<file path="src/rtl/uart_pkg.sv">
// Shared UART definitions: FSM state encoding, oversampling constants and
// helper functions used by both the receive and (future) transmit sides.
package uart_pkg;

  typedef enum logic [2:0] {
    IDLE,
    START,
    DATA,
    PARITY,
    STOP,
    BREAK
  } uart_state_t;

  localparam int unsigned OVERSAMPLE = 16;

  localparam logic [3:0] SC_SAMPLE_A = 4'd7;
  localparam logic [3:0] SC_SAMPLE_B = 4'd8;
  localparam logic [3:0] SC_DECIDE   = 4'd9;
  localparam logic [3:0] SC_LAST     = 4'd15;

  // Clocks per oversample tick, rounded to nearest.
  function automatic int unsigned tick_div(input int unsigned clk_freq,
                                           input int unsigned baud);
    return (clk_freq + baud * (OVERSAMPLE / 2)) / (baud * OVERSAMPLE);
  endfunction

  function automatic logic even_parity(input logic [7:0] d);
    return ^d;
  endfunction

  function automatic logic majority3(input logic a, input logic b, input logic c);
    return (a & b) | (a & c) | (b & c);
  endfunction

endpackage

</file>
<file path="src/rtl/uart_rx_8e1_if.sv">
// Receive status bundle: byte, completion strobe, error flags and busy.
interface uart_rx_8e1_if;
  logic [7:0] read_value;
  logic       read_complete;
  logic       read_error;
  logic       parity_error;
  logic       frame_error;
  logic       busy;

  modport master (
    output read_value, read_complete, read_error, parity_error, frame_error, busy
  );

  modport slave (
    input read_value, read_complete, read_error, parity_error, frame_error, busy
  );
endinterface

</file>
<file path="src/rtl/uart_baud_tick.sv">
// Free-running divider producing a one-cycle tick every DIV clocks;
// a synchronous clear restarts the phase.
module uart_baud_tick #(
  parameter int unsigned DIV = 326
) (
  input  logic clk_50M,
  input  logic reset,
  input  logic clr,
  output logic tick
);
  localparam int unsigned W = (DIV > 1) ? $clog2(DIV) : 1;

  logic [W-1:0] cnt;

  always_ff @(posedge clk_50M or posedge reset) begin
    if (reset) begin
      cnt <= '0;
    end else if (clr || cnt == W'(DIV - 1)) begin
      cnt <= '0;
    end else begin
      cnt <= cnt + W'(1);
    end
  end

  assign tick = (cnt == W'(DIV - 1)) && !clr;
endmodule

</file>
<file path="src/rtl/uart_rx_8e1.sv">
// 8E1 UART receiver: 2-FF synchroniser, 16x oversampling with 3-sample
// majority vote, registered byte/parity/frame status.
module uart_rx_8e1
  import uart_pkg::*;
#(
  parameter int unsigned CLK_FREQ = 50_000_000,
  parameter int unsigned BAUD     = 9600
) (
  input  logic            clk_50M,
  input  logic            reset,
  input  logic            uart_rxd,
  uart_rx_8e1_if.master   rx
);
  localparam int unsigned TICK_DIV = tick_div(CLK_FREQ, BAUD);

  uart_state_t state;
  logic        rxd_meta, rxd_s;
  logic [3:0]  sc;
  logic [2:0]  idx;
  logic        smp_a, smp_b;
  logic [7:0]  shreg;
  logic        pbit;
  logic        brk_high;
  logic        tick, tick_clr;
  logic        vote, par_bad;

  logic [7:0]  rd_value;
  logic        rd_complete, rd_error, par_err, frm_err, busy_r;

  always_ff @(posedge clk_50M or posedge reset) begin
    if (reset) begin
      rxd_meta <= 1'b1;
      rxd_s    <= 1'b1;
    end else begin
      rxd_meta <= uart_rxd;
      rxd_s    <= rxd_meta;
    end
  end

  assign tick_clr = (state == IDLE) && !rxd_s;

  uart_baud_tick #(.DIV(TICK_DIV)) u_tick (
    .clk_50M (clk_50M),
    .reset   (reset),
    .clr     (tick_clr),
    .tick    (tick)
  );

  // Third sample is the live synchronised line at sc = 9.
  assign vote    = majority3(smp_a, smp_b, rxd_s);
  assign par_bad = even_parity(shreg) ^ pbit;

  always_ff @(posedge clk_50M or posedge reset) begin
    if (reset) begin
      state       <= IDLE;
      sc          <= '0;
      idx         <= '0;
      smp_a       <= 1'b1;
      smp_b       <= 1'b1;
      shreg       <= '0;
      pbit        <= 1'b0;
      brk_high    <= 1'b0;
      rd_value    <= '0;
      rd_complete <= 1'b0;
      rd_error    <= 1'b0;
      par_err     <= 1'b0;
      frm_err     <= 1'b0;
      busy_r      <= 1'b0;
    end else begin
      rd_complete <= 1'b0;
      case (state)
        IDLE: begin
          busy_r <= 1'b0;
          if (!rxd_s) begin
            sc     <= '0;
            state  <= START;
            busy_r <= 1'b1;
          end
        end

        // Leave only after the line has been high for a whole tick period.
        BREAK: begin
          if (!rxd_s) brk_high <= 1'b0;
          if (tick) begin
            if (brk_high && rxd_s) begin
              state  <= IDLE;
              busy_r <= 1'b0;
            end else begin
              brk_high <= rxd_s;
            end
          end
        end

        default: begin
          if (tick) begin
            sc <= sc + 4'd1;
            if (sc == SC_SAMPLE_A) smp_a <= rxd_s;
            if (sc == SC_SAMPLE_B) smp_b <= rxd_s;
            case (state)
              START: begin
                if (sc == SC_DECIDE && vote) begin
                  state  <= IDLE;
                  busy_r <= 1'b0;
                end else if (sc == SC_LAST) begin
                  state <= DATA;
                  idx   <= '0;
                end
              end
              DATA: begin
                if (sc == SC_DECIDE) shreg[idx] <= vote;
                if (sc == SC_LAST) begin
                  if (idx == 3'd7) state <= PARITY;
                  else             idx   <= idx + 3'd1;
                end
              end
              PARITY: begin
                if (sc == SC_DECIDE) pbit  <= vote;
                if (sc == SC_LAST)   state <= STOP;
              end
              // Decide at the stop midpoint so an early next start bit is caught.
              STOP: begin
                if (sc == SC_DECIDE) begin
                  rd_value    <= shreg;
                  par_err     <= par_bad;
                  frm_err     <= ~vote;
                  rd_error    <= par_bad | ~vote;
                  rd_complete <= 1'b1;
                  if (vote) begin
                    state  <= IDLE;
                    busy_r <= 1'b0;
                  end else begin
                    state    <= BREAK;
                    brk_high <= 1'b0;
                  end
                end
              end
              default: ;
            endcase
          end
        end
      endcase
    end
  end

  assign rx.read_value    = rd_value;
  assign rx.read_complete = rd_complete;
  assign rx.read_error    = rd_error;
  assign rx.parity_error  = par_err;
  assign rx.frame_error   = frm_err;
  assign rx.busy          = busy_r;
endmodule

</file>
<file path="src/flat_wrapper.sv">
// flat-port wrapper written by rule: the top's interface ports become plain ports
module uart_rx_8e1_flat import uart_pkg::*;
#(
  parameter int unsigned CLK_FREQ = 50_000_000,
  parameter int unsigned BAUD     = 9600
)
  (clk_50M, reset, uart_rxd, rx_read_value, rx_read_complete, rx_read_error, rx_parity_error, rx_frame_error, rx_busy);
  uart_rx_8e1_if rx_i ();
  input  logic clk_50M;
  input  logic reset;
  input  logic uart_rxd;
  output wire logic [$bits(rx_i.read_value)-1:0] rx_read_value;
  output wire logic [$bits(rx_i.read_complete)-1:0] rx_read_complete;
  output wire logic [$bits(rx_i.read_error)-1:0] rx_read_error;
  output wire logic [$bits(rx_i.parity_error)-1:0] rx_parity_error;
  output wire logic [$bits(rx_i.frame_error)-1:0] rx_frame_error;
  output wire logic [$bits(rx_i.busy)-1:0] rx_busy;
  assign rx_read_value = rx_i.read_value;
  assign rx_read_complete = rx_i.read_complete;
  assign rx_read_error = rx_i.read_error;
  assign rx_parity_error = rx_i.parity_error;
  assign rx_frame_error = rx_i.frame_error;
  assign rx_busy = rx_i.busy;
  uart_rx_8e1 #(.CLK_FREQ(CLK_FREQ), .BAUD(BAUD)) u_core (.clk_50M(clk_50M), .reset(reset), .uart_rxd(uart_rxd), .rx(rx_i));
endmodule
</file>
<file path="config.mk">
export PLATFORM = ihp-sg13g2
export DESIGN_NAME = uart_rx_8e1_flat
export DESIGN_NICKNAME = d
export VERILOG_FILES = /design/src/rtl/uart_pkg.sv /design/src/rtl/uart_rx_8e1_if.sv /design/src/rtl/uart_baud_tick.sv /design/src/rtl/uart_rx_8e1.sv /design/src/flat_wrapper.sv
export SDC_FILE = /design/constraint.sdc
export NUM_CORES = 1
export LEC_CHECK = 0
export BUFFER_PORTS_ARGS = -buffer_cell sg13g2_buf_2
export CAP_MARGIN = 20
export CORE_ASPECT_RATIO = 0.6
export CORE_MARGIN = 25
export CORE_UTILIZATION = 41
export DETAILED_ROUTE_END_ITERATION = 10
export GPL_ROUTABILITY_DRIVEN = 0
export SKIP_CTS_REPAIR_TIMING = 1
export SLEW_MARGIN = 20
export SYNTH_ARGS = -nofsm -noshare
export SYNTH_HDL_FRONTEND = slang
export SYNTH_SLANG_ARGS = --single-unit
</file>
<file path="constraint.sdc">
create_clock -name clk_50M -period 1.6 [get_ports clk_50M]
set_clock_uncertainty 0.15 [all_clocks]
set_input_delay 0.32 -clock clk_50M [delete_from_list [all_inputs] [get_ports clk_50M]]
set_output_delay 0.32 -clock clk_50M [all_outputs]
set_load 0.03 [all_outputs]
</file>
Word-level counts from Yosys, hierarchy flattened. Index checks and enable logic that the tools add are counted.

Flip-flop bits (word level): 46. Latch bits: 0. RAM bits: 0. Memory bits (read-only): 0. Bits of input ports: 3. Output and inout port bits: 13. Logic and storage cells: 133. Memories: 0.

Add/subtract/negate cells: 3. $mul: 0. Divide/modulo/power cells: 0. Order comparisons: 2. Eq/ne operators: 26. Shifts and indexed selects: 0. Multiplexer cells: 46. Bitwise operators: 11. Reductions and logical operators: 28.

Operators with widths (number): $mux W3 (15); $ne A4 B2 Y1 const B (6); $mux W1 (19); $reduce_and A7 Y1 (2); $eq A4 B4 Y1 const B (3); $pmux W3 S2 (2); $pmux W3 S4 (1); $reduce_and A4 Y1 (3); $reduce_and A10 Y1 (1); $reduce_bool A2 Y1 (5); $add A9 B1 Y9 const B (1); $eq A3 B3 Y1 const B (3); $eq A9 B9 Y1 const B (1); $mux W9 (1); $reduce_and A3 Y1 (3); $bwmux W8 (1); $mux W4 (2); $ne A2 B1 Y1 const B (4); $ne A2 B2 Y1 const B (4); $pmux W4 S2 (1); $reduce_xor A8 Y1 (1); $eq A3 B2 Y1 const B (2); $pmux W1 S2 (3); $reduce_bool A6 Y1 (1); 19 further kinds (31).

Logic depth before layout (Yosys ltp). Gate-level depths: netlist of the first run.

Word-level depth: 8. Gate-level depth with buffers: 7. Depth with buffers taken out: 5.

By module. From an unflattened synthesis of the first run, not the netlist that was laid out.

Cells, all modules: 255. Area total of the unflattened synthesis: 4568.5 sq um.

By module, submodules not included: uart_rx_8e1 (instances 1, cells an instance 206, area each 3706.7 sq um, seq. area each 1812.6 sq um); uart_baud_tick (instances 1, cells an instance 49, area each 861.8 sq um, seq. area each 440.9 sq um).

Worst setup path before layout of the first run. Ideal clock, no wire load.

Path type: register to register. Start point: register u_core.u_tick.cnt[8]. End point: register u_core.rd_error (netlist: u_core.rx.read_error). Setup time: 0.123 ns. Arrival: 1.120 ns. Data required time: 1.327 ns. Path slack: 0.208 ns. Cell stages (with the launch flop): 7. Path buffers: 1. Clock period less this slack: 1.392 ns. Cell sequence: dfrbpq_1 > nor2b_2 > nand4_1 > buf_4 > nor4_2 > and4_1 > nor3_1.

Longest elaborated chain between the ends: 3.

Ends and longest elaborated chain: start: declaration (line uart_baud_tick.sv:13) `logic [W-1:0] cnt;`; start signal: assignment (line uart_baud_tick.sv:21) `cnt <= cnt + W'(1);`; $eq A9 B9 Y1 (line uart_baud_tick.sv:25) `assign tick = (cnt == W'(DIV - 1)) && !clr;`; $logic_and A1 B1 Y1 (line uart_baud_tick.sv:25); $reduce_and A4 Y1 (no source line); end signal: assignment (line uart_rx_8e1.sv:126) `rd_error <= par_bad | ~vote;`; end: declaration (line uart_rx_8e1.sv:28) `logic rd_complete, rd_error, par_err, frm_err, busy_r;`.

Every way passes these cells. A chain may end at the register's enable or synchronous reset.

Final worst setup path of the first run.
Start point: register u_core.u_tick.cnt[1]. End point: register u_core.shreg[0].

Longest elaborated chain between the ends: 3.

Ends and longest elaborated chain: $eq A9 B9 Y1 (line uart_baud_tick.sv:25); $logic_and A1 B1 Y1 (line uart_baud_tick.sv:25); $reduce_and A4 Y1 (no source line); end signal: indexed assignment (line uart_rx_8e1.sv:110) `if (sc == SC_DECIDE) shreg[idx] <= vote;`; end: declaration (line uart_rx_8e1.sv:21) `logic [7:0] shreg;`.

Every way passes these cells.

==> metrics.yaml, run 1 <==
sta:
  hold_viol: 0
  max_freq_mhz: 669
  rsz0062_at_grt: "false"
  slew_headroom: 0.896
  post-route-min-period_ns: 1.49
  drv_slew: 0
  setup_violations: 0
  drv_fanout: 0
  fin_tns_setup_ns: 0
  fin_crit_sh: 0.934
  setup_slack_ns: 0.105
  hold_ws_ns: 0.0402
  tightestPinTransition_ns: 0.261
power:
  switchingPower_w: 0.000632
  comb_power_share: 0.189
  power.density_nw_per_um2: 583
  p_clk_frac: 0.165
  p_total_w: 0.00276
  switching_share: 0.229
  p_seq_frac: 0.645
  vdd_drop_max_mv: 5.72
  p_int_w: 0.00212
  p_leak_nw: 347
layout:
  n_antenna_cell: 0
  area_delta_synth_final_pct: 10.1
  final_util: 0.475
  fillers: 581
  drive_above_1_share: 0.170
  final_nets: 279
die:
  pin_count: 16
  die_x_microns: 182
  core_area_sq_um: 9940
  die_y_microns: 129
  num_rows: 20
  taps: 0
  die_area_sq_um: 23500
  start_util: 0.432
clocking:
  clock-root-buffer: "buf_4"
  cts.clk_slew.worst_paths_ns: 0.04
  clock_sinks: 46
  htree_levels: 3
  clock_latency_ns: 0.23
  cts.path.max_buffers: 2
  tritoncts: "built"
  cts-buffers-inserted: 9
detailed_routing:
  first_iter_violations: 56
  routed_via_density: 6.47
  drcViolationCount: 0
  wl_microns: 7160
  vias: 1786
  wire_per_inst_microns: 25.9
  dr.pass1.iters: 4
  ant_nets: 0
setup_path:
  arrival_ns: 1.47
  required_ns: 1.57
  cp-end-kind: "flop"
  reg2reg_from: "u_core.u_tick.cnt[1]$_DFF_PP0_"
  crit_path_max_fanout: 8
  worstSetupStartpoint: "u_core.u_tick.cnt[1]$_DFF_PP0_"
  criticalPathCategory: "flop to flop"
  startpoint_type: "flop"
synth:
  ys_warn_count: 1
  synth_xor_area_frac: 0.0541
  synth_compound_area_frac: 0.0701
  synth_comb_area_leader: "simple AND/OR/NAND/NOR gates"
  synth_area_sq_um: 4290
  synthTopCellsByArea: "dfrbpq_1 52%, mux2_1 8.0%, nor2_1 3.4%"
  ys.flop_type: "dfrbpq_1"
  synth_commonest_cells: "46 x dfrbpq_1, 20 x nor2_1, 19 x mux2_1"
  ys_types: 31
  ys_seq_area_frac: 0.525
  yosys-mux-area-fraction: 0.108
  netlist_instances: 232
  synth_area_leader_cell: "dfrbpq_1"
  syn_avg_cell_area_sq_um: 18.5
  yosysMostFrequentCell: "dfrbpq_1"
  synth_nets: 235
  synth-seq-cells: 46
  synth_top_area_frac: 0.525
  synth-simple-area-share: 0.209
global_route:
  grt_max_degree: 9
  use_metal4: 0
  use_metal2: 0.0904
  grt_pass1_wl_microns: 11600
  grt_pass1_vias: 2013
  grt.metal3_usage: 0.0865
  grt-ovfl-total: 0
  globalRouteTotalUtil: 0.0443
  global_route.peak_usage_layer: "Metal2"
  antenna_found_initial: 0
job:
  drv_cap: 0
outcome:
  status: "completed"
placement:
  hpwl_microns: 5540
  place_ws_ns: 0.0646
  io_buffers: 15
worst_hold_path:
  hold_class: "primary input to flop"
  min_from: "uart_rxd"
-- worst max-delay path, stage by stage, from the launching register on --
cell	delay [ns]
dfrbpq_1	0.21
nor2_1	0.09
nand4_1	0.12
buf_2	0.15
or4_2	0.30
nor4_1	0.16
mux2_1	0.20
-- metrics by stage --
step / instances / instance area, sq um
3_5_place_dp: 264 / 4560
4_1_cts: 275 / 4700
3_3_place_gp: 264 / 4560
2_1_floorplan: 232 / 4290
6_report: 276 / 4720
5_1_grt: 276 / 4720
-- cell families after synthesis --
family          Yosys count
simple gates             95
flops                    46
compound gates           29
mux                      25
buf+inv                  21
xor+xnor                 16
-- worst paths after layout --
check | slack (ns) | depth (start not counted) | to
setup / recovery | 0.11 | 6 | u_core.shreg[0]$_DFFE_PP0P_
hold / removal | 0.04 | 2 | u_core.rxd_meta$_DFF_PP1_
setup reg to reg | 0.11 | 6 | u_core.shreg[0]$_DFFE_PP0P_
hold reg to reg | 0.05 | 0 | u_core.rxd_s$_DFF_PP1_
max in group asynchronous | 0.69 | 4 | u_core.rx.read_value[7]$_DFFE_PP0P_
min in group asynchronous | 0.23 | 2 | u_core.rxd_meta$_DFF_PP1_
-- layout by cell type, fill, tap and decap left out, types with 3 or more instances in the layout --
master    count
a21o_1        6
a21oi_1       4
a22oi_1       3
and2_1        7
buf_1        16
buf_2        23
buf_4        11
dfrbpq_1     46
inv_1        15
mux2_1       19
mux2_2        6
nand2_1      18
nand2b_1      3
nand3_1       4
nand4_1      12
nor2_1       20
nor3_1        9
nor4_1        7
nor4_2        3
o21ai_1      14
xnor2_1      10
xor2_1        6
-- layout make-up --
type	count	area (sq um)	area share
inverter	13	70.8	0.0150
clock inverter	2	10.9	0.00230
sequential	46	2250	0.477
clock buffer	9	131	0.0276
timing repair buffer	41	354	0.0749
multi-input combinational	165	1910	0.403
-- sequential cells by signal, summed over array words and instances, names as in the netlist, 3 cells and up --
register,count
u_core.rx.read_value,8
u_core.sc,4
u_core.state,3
u_core.u_tick.cnt,9
u_core.idx,3
u_core.shreg,8
-- routing by layer --
metal	wire (microns)	up-vias	share of wire
Metal2	3070	807	0.43
Metal1	-	945	-
Metal3	3950	32	0.55
Metal4	108	2	0.015
Metal5	36	-	0.0050
-- power groups by stage --
stage / clock network, W / registers, W / logic (W)
finish: 0.000455 / 0.00178 / 0.000522
global route: 0.000514 / 0.00179 / 0.000584
CTS: 0.000469 / 0.00178 / 0.000507
detailed placement: 0 / 0.00180 / 0.000502
global placement: 0 / 0.00180 / 0.000502
floorplan: 0 / 0.00177 / 0.000389
(Power assumes the default switching activity.)
==> run 2, diff against run 1 <==
--- a/config.mk
+++ b/config.mk
@@ -8,7 +8,6 @@
 export BUFFER_PORTS_ARGS = -buffer_cell sg13g2_buf_2
 export CAP_MARGIN = 20
 export CORE_ASPECT_RATIO = 0.6
-export CORE_MARGIN = 25
 export CORE_UTILIZATION = 41
 export DETAILED_ROUTE_END_ITERATION = 10
 export GPL_ROUTABILITY_DRIVEN = 0
==> run 2 against run 1 <==
  * Register-to-register slack barely moved
  * Maximum frequency fell by 0.23%
  * Die area fell by 19%
  * Power rose by 0.14%
  * Clock-buffer cell count did not move
  * Global-route usage rose by 0.88 points
  * Core utilization rose by 0.38 points
  * Critical path depth did not move
  * Design area rose by 0.81%
  * Critical path type unchanged
  * Critical endpoint is now u_core.shreg[2]$_DFFE_PP0P_
==> metrics.yaml, run 2 (same netlist as run 1, synthesis figures left out) <==
clocking:
  clock-root-buffer: "buf_4"
  clock_sinks: 46
  tritoncts: "built"
  cts.clk_slew.worst_paths_ns: 0.04
  cts-buffers-inserted: 9
  clock_latency_ns: 0.22
  cts.path.max_buffers: 2
  htree_levels: 3
sta:
  tightestPinTransition_ns: 0.239
  drv_slew: 0
  fin_tns_setup_ns: 0
  post-route-min-period_ns: 1.50
  fin_crit_sh: 0.936
  setup_violations: 0
  slew_headroom: 0.905
  rsz0062_at_grt: "false"
  hold_viol: 0
  max_freq_mhz: 667
  drv_fanout: 0
layout:
  mostFrequentLayoutCells: "46 x dfrbpq_1, 20 x nor2_1, 19 x mux2_1, 18 x nand2_1, 17 x buf_2"
  final_util: 0.479
  multi_input_area_sq_um: 1890
  area_delta_synth_final_pct: 10.9
  seqCellArea_sq_um: 2250
  n_antenna_cell: 0
  stdcell_count: 273
  regMostFlops: "u_core.u_tick.cnt"
  largest_reg_flops: 9
  design_area_sq_um: 4760
  drive_above_1_share: 0.165
  final_nets: 276
  final_common_cell: "dfrbpq_1"
  fillers: 564
setup_path:
  cp.buffers_inverters: 1
  critical-path-max-stage-delay_ns: 0.29
  path_cells: "nor2_1, nand4_1, buf_2, or4_2, nor4_1, mux2_1"
  crit_slowest_cell: "or4_2"
  cp-end-kind: "flop"
  required_ns: 1.56
  criticalPathCategory: "flop to flop"
  crit_path_max_fanout: 8
  critPathTopFamily: "simple AND/OR/NAND/NOR gates"
  arrival_ns: 1.46
  startpoint_type: "flop"
power:
  vdd_drop_max_mv: 17.6
  switching_share: 0.230
  p_int_w: 0.00213
  comb_power_share: 0.198
  p_clk_frac: 0.162
  p_seq_frac: 0.640
  switchingPower_w: 0.000635
  p_leak_nw: 350
  power.density_nw_per_um2: 579
global_route:
  grt_pass1_wl_microns: 11200
  grt_max_degree: 9
  antenna_found_initial: 0
  grt_pass1_vias: 1872
  globalRouteTotalUtil: 0.0531
  grt-ovfl-total: 0
die:
  core_area_sq_um: 9940
  die_y_microns: 114
  die_area_sq_um: 19100
  pin_count: 16
  taps: 0
  num_rows: 20
  start_util: 0.432
  die_x_microns: 167
worst_hold_path:
  hold_class: "primary input to flop"
detailed_routing:
  route.metal3.wl_microns: 3860
  dr_wl_metal4_microns: 57
  drcViolationCount: 0
  vias: 1722
  ant_nets: 0
  wl_metal2_microns: 2990
  wire_per_inst_microns: 25.3
  first_iter_violations: 79
  wl_microns: 6910
  routed_via_density: 6.31
  dr.pass1.iters: 6
placement:
  dp_cells: 261
  place_area_sq_um: 4600
  hpwl_microns: 5410
  io_buffers: 15
job:
  drv_cap: 0
outcome:
  status: "completed"
==> run 2: changes by cell type in the layout (fill, tap and decap cells not counted) <==
cell | previous run | this run
nor4_1 | 7 | 8
nor4_2 | 3 | 2
buf_2 | 23 | 17
buf_1 | 16 | 14
buf_8 | 0 | 5
==> run 2: power by group through the flow <==
| stage | clock, W | combinational [W] | sequential (W) |
|---|---|---|---|
| global placement | 0 | 0.000536 | 0.00178 |
| detailed placement | 0 | 0.000533 | 0.00178 |
| global route | 0.000500 | 0.000602 | 0.00178 |
| floorplan | 0 | 0.000389 | 0.00177 |
| finish | 0.000448 | 0.000547 | 0.00177 |
| CTS | 0.000463 | 0.000538 | 0.00176 |
==> run 2: through the flow <==
step	total power (W)	setup slack [ns]	hold slack, ns
detailed placement	0.00231	0.0805	0.0467
global placement	0.00232	0.107	0.0449
CTS	0.00277	0.0659	0.0328
floorplan	0.00216	0.119	0.0336
finish	0.00276	0.102	0.0483
global route	0.00288	0.00303	0.0188
==> run 2: worst paths after layout <==
kind	start	end	slack, ns	cells past startpoint
min	uart_rxd	u_core.rxd_meta$_DFF_PP1_	0.05	2
max	u_core.u_tick.cnt[1]$_DFF_PP0_	u_core.shreg[2]$_DFFE_PP0P_	0.10	6
min in group asynchronous	reset	u_core.sc[2]$_DFFE_PP0P_	0.35	2
max in group asynchronous	reset	u_core.rx.read_value[7]$_DFFE_PP0P_	0.68	3
max reg2reg	u_core.u_tick.cnt[1]$_DFF_PP0_	u_core.shreg[2]$_DFFE_PP0P_	0.10	6
min reg2reg	u_core.rxd_meta$_DFF_PP1_	u_core.rxd_s$_DFF_PP1_	0.06	0
==> run 2: worst register-to-register path, stage by stage, from the launching register on <==
cell      delay [ns]
dfrbpq_1        0.22
nor2_1          0.09
nand4_1         0.12
buf_2           0.15
or4_2           0.29
nor4_1          0.16
mux2_1          0.20
==> run 2: area by class of cell <==
cell class,count,area share
inverter,13,0.0149
sequential,46,0.473
clock buffer,9,0.0274
timing repair buffer,38,0.0846
clock inverter,2,0.00229
multi-input combinational,165,0.398
==> run 2: metal layers <==
metal   vias to the layer above  share of wire  track usage
Metal1                      939              -            -
Metal2                      769           0.43        0.110
Metal3                       14           0.56        0.102
Metal4                        0         0.0083            0
Metal5                        -              0            0
==> run 3, diff against run 2 <==
--- a/config.mk
+++ b/config.mk
@@ -8,7 +8,7 @@
 export BUFFER_PORTS_ARGS = -buffer_cell sg13g2_buf_2
 export CAP_MARGIN = 20
 export CORE_ASPECT_RATIO = 0.6
-export CORE_UTILIZATION = 41
+export CORE_UTILIZATION = 33
 export DETAILED_ROUTE_END_ITERATION = 10
 export GPL_ROUTABILITY_DRIVEN = 0
 export SKIP_CTS_REPAIR_TIMING = 1
==> constraint.sdc (replaced) <==
create_clock -name clk_50M -period 1.55 [get_ports clk_50M]
set_clock_uncertainty 0.15 [all_clocks]
set_input_delay 0.31 -clock clk_50M [delete_from_list [all_inputs] [get_ports clk_50M]]
set_output_delay 0.31 -clock clk_50M [all_outputs]
set_load 0.03 [all_outputs]
==> run 3 against run 2 <==
  * Via count is 8.5% higher
  * First-iteration DRC count rose by 46%
  * Cell count rose by 7.0%
  * Critical path type unchanged
==> metrics.yaml, run 3 (same netlist as run 1, synthesis figures left out) <==
global_route:
  grt_pass1_wl_microns: 11800
  grt_pass1_vias: 1941
  grt_max_degree: 9
  globalRouteTotalUtil: 0.0466
  antenna_found_initial: 0
  grt-ovfl-total: 0
layout:
  final_nets: 295
  area_delta_synth_final_pct: 15.8
  n_antenna_cell: 0
  drive_above_1_share: 0.171
  final_common_cell: "dfrbpq_1"
  regMostFlops: "u_core.u_tick.cnt"
  largest_reg_flops: 9
  mostFrequentLayoutCells: "45 x dfrbpq_1, 33 x buf_1, 21 x buf_2, 19 x nor2_1, 19 x mux2_1"
die:
  die_y_microns: 123
  core_area_sq_um: 12800
  start_util: 0.336
  num_rows: 23
  die_x_microns: 182
  taps: 0
  die_area_sq_um: 22500
  pin_count: 16
worst_hold_path:
  holdPathStages: 0
  min_from: "u_core.rxd_meta$_DFF_PP1_"
  holdPathEnd: "u_core.rxd_s$_DFF_PP1_"
  hold_class: "flop to flop"
setup_path:
  critical-path-max-stage-delay_ns: 0.19
  cp-end-kind: "flop"
  reg2reg_from: "u_core.u_tick.cnt[8]$_DFF_PP0_"
  crit_path_max_fanout: 3
  worstReg2RegEnd: "u_core.shreg[7]$_DFFE_PP0P_"
  path_cells: "nor2b_2, nand4_1, buf_1, buf_2, nor4_2, buf_2, nand4_1, mux2_1"
  startpoint_type: "flop"
  critPathTopFamily: "simple AND/OR/NAND/NOR gates"
  arrival_ns: 1.38
  crit_slowest_cell: "dfrbpq_2"
  reg2reg_setup_slack_ns: 0.07
  required_ns: 1.45
  criticalPathCategory: "flop to flop"
  r2r_cells: 8
  cp.buffers_inverters: 3
placement:
  io_buffers: 15
  hpwl_microns: 5920
  place_ws_ns: 0.0357
detailed_routing:
  drcViolationCount: 0
  dr.pass1.iters: 4
  vias: 1869
  wl_microns: 7640
  ant_nets: 0
  first_iter_violations: 115
  wire_per_inst_microns: 26.2
  routed_via_density: 6.40
sta:
  max_freq_mhz: 677
  drv_fanout: 0
  drv_slew: 0
  slew_headroom: 0.894
  rsz0062_at_grt: "true"
  setup_slack_ns: 0.0724
  setup_violations: 0
  fin_tns_setup_ns: 0
  fin_crit_sh: 0.953
  hold_viol: 0
  post-route-min-period_ns: 1.48
  tightestPinTransition_ns: 0.267
outcome:
  status: "completed"
clocking:
  cts-buffers-inserted: 9
  clock_latency_ns: 0.17
  htree_levels: 3
  cts.path.max_buffers: 2
  cts.clk_slew.worst_paths_ns: 0.03
  clock_sinks: 46
  clock-root-buffer: "buf_8"
  tritoncts: "built"
job:
  drv_cap: 0
power:
  power.density_nw_per_um2: 637
  p_leak_nw: 514
  vdd_drop_max_mv: 6.52
## run 3: routing by layer
metal / routed length [microns] / global-route usage / up-vias / part of all wire
Metal5: 4 / 0 / - / 0.00052
Metal4: 81 / 0 / 2 / 0.011
Metal3: 4230 / 0.0936 / 24 / 0.55
Metal2: 3320 / 0.0917 / 862 / 0.43
Metal1: - / - / 981 / -
## run 3: how the worst max path moves through the flow
stage / start / end / slack [ns] / depth (start not counted)
after floorplan: reset / u_core.brk_high$_DFFE_PP0P_ / 0.08 / 1
after global placement: u_core.u_tick.cnt[8]$_DFF_PP0_ / u_core.shreg[5]$_DFFE_PP0P_ / 0.1 / 6
after detailed placement: u_core.u_tick.cnt[8]$_DFF_PP0_ / u_core.shreg[5]$_DFFE_PP0P_ / 0.04 / 6
after CTS: u_core.u_tick.cnt[8]$_DFF_PP0_ / u_core.shreg[5]$_DFFE_PP0P_ / 0.02 / 6
after global routing: u_core.u_tick.cnt[8]$_DFF_PP0_ / u_core.shreg[3]$_DFFE_PP0P_ / -0.009 / 8
final: u_core.u_tick.cnt[8]$_DFF_PP0_ / u_core.shreg[7]$_DFFE_PP0P_ / 0.07 / 8
## run 3: report_power, final
part	internal [W]	switching [W]	total, W
clock network	0.000430	0.000291	0.000722
logic	0.000265	0.000337	0.000602
registers	0.00175	0.0000874	0.00184
total	0.00245	0.000715	0.00317
## run 3: cell type report
class	count	area (sq um)
repair buffers	57	492
multi-input cells	165	1930
inverters	13	70.8
clock inverters	2	10.9
flip-flops and latches	46	2260
fillers	783	7800
clock buffers	9	212
## run 3: stage by stage
stage                     cell area, sq um  instances  hold WS [ns]  utilization  total power (W)
after floorplan                       4290        232        0.0336            -          0.00223
after global placement                4640        273        0.0347        0.364          0.00242
after detailed placement              4640        273        0.0408        0.364          0.00242
after CTS                             4870        284        0.0489        0.381          0.00315
after global routing                  4970        292        0.0549        0.389          0.00329
final                                 4970        292        0.0481        0.389          0.00317
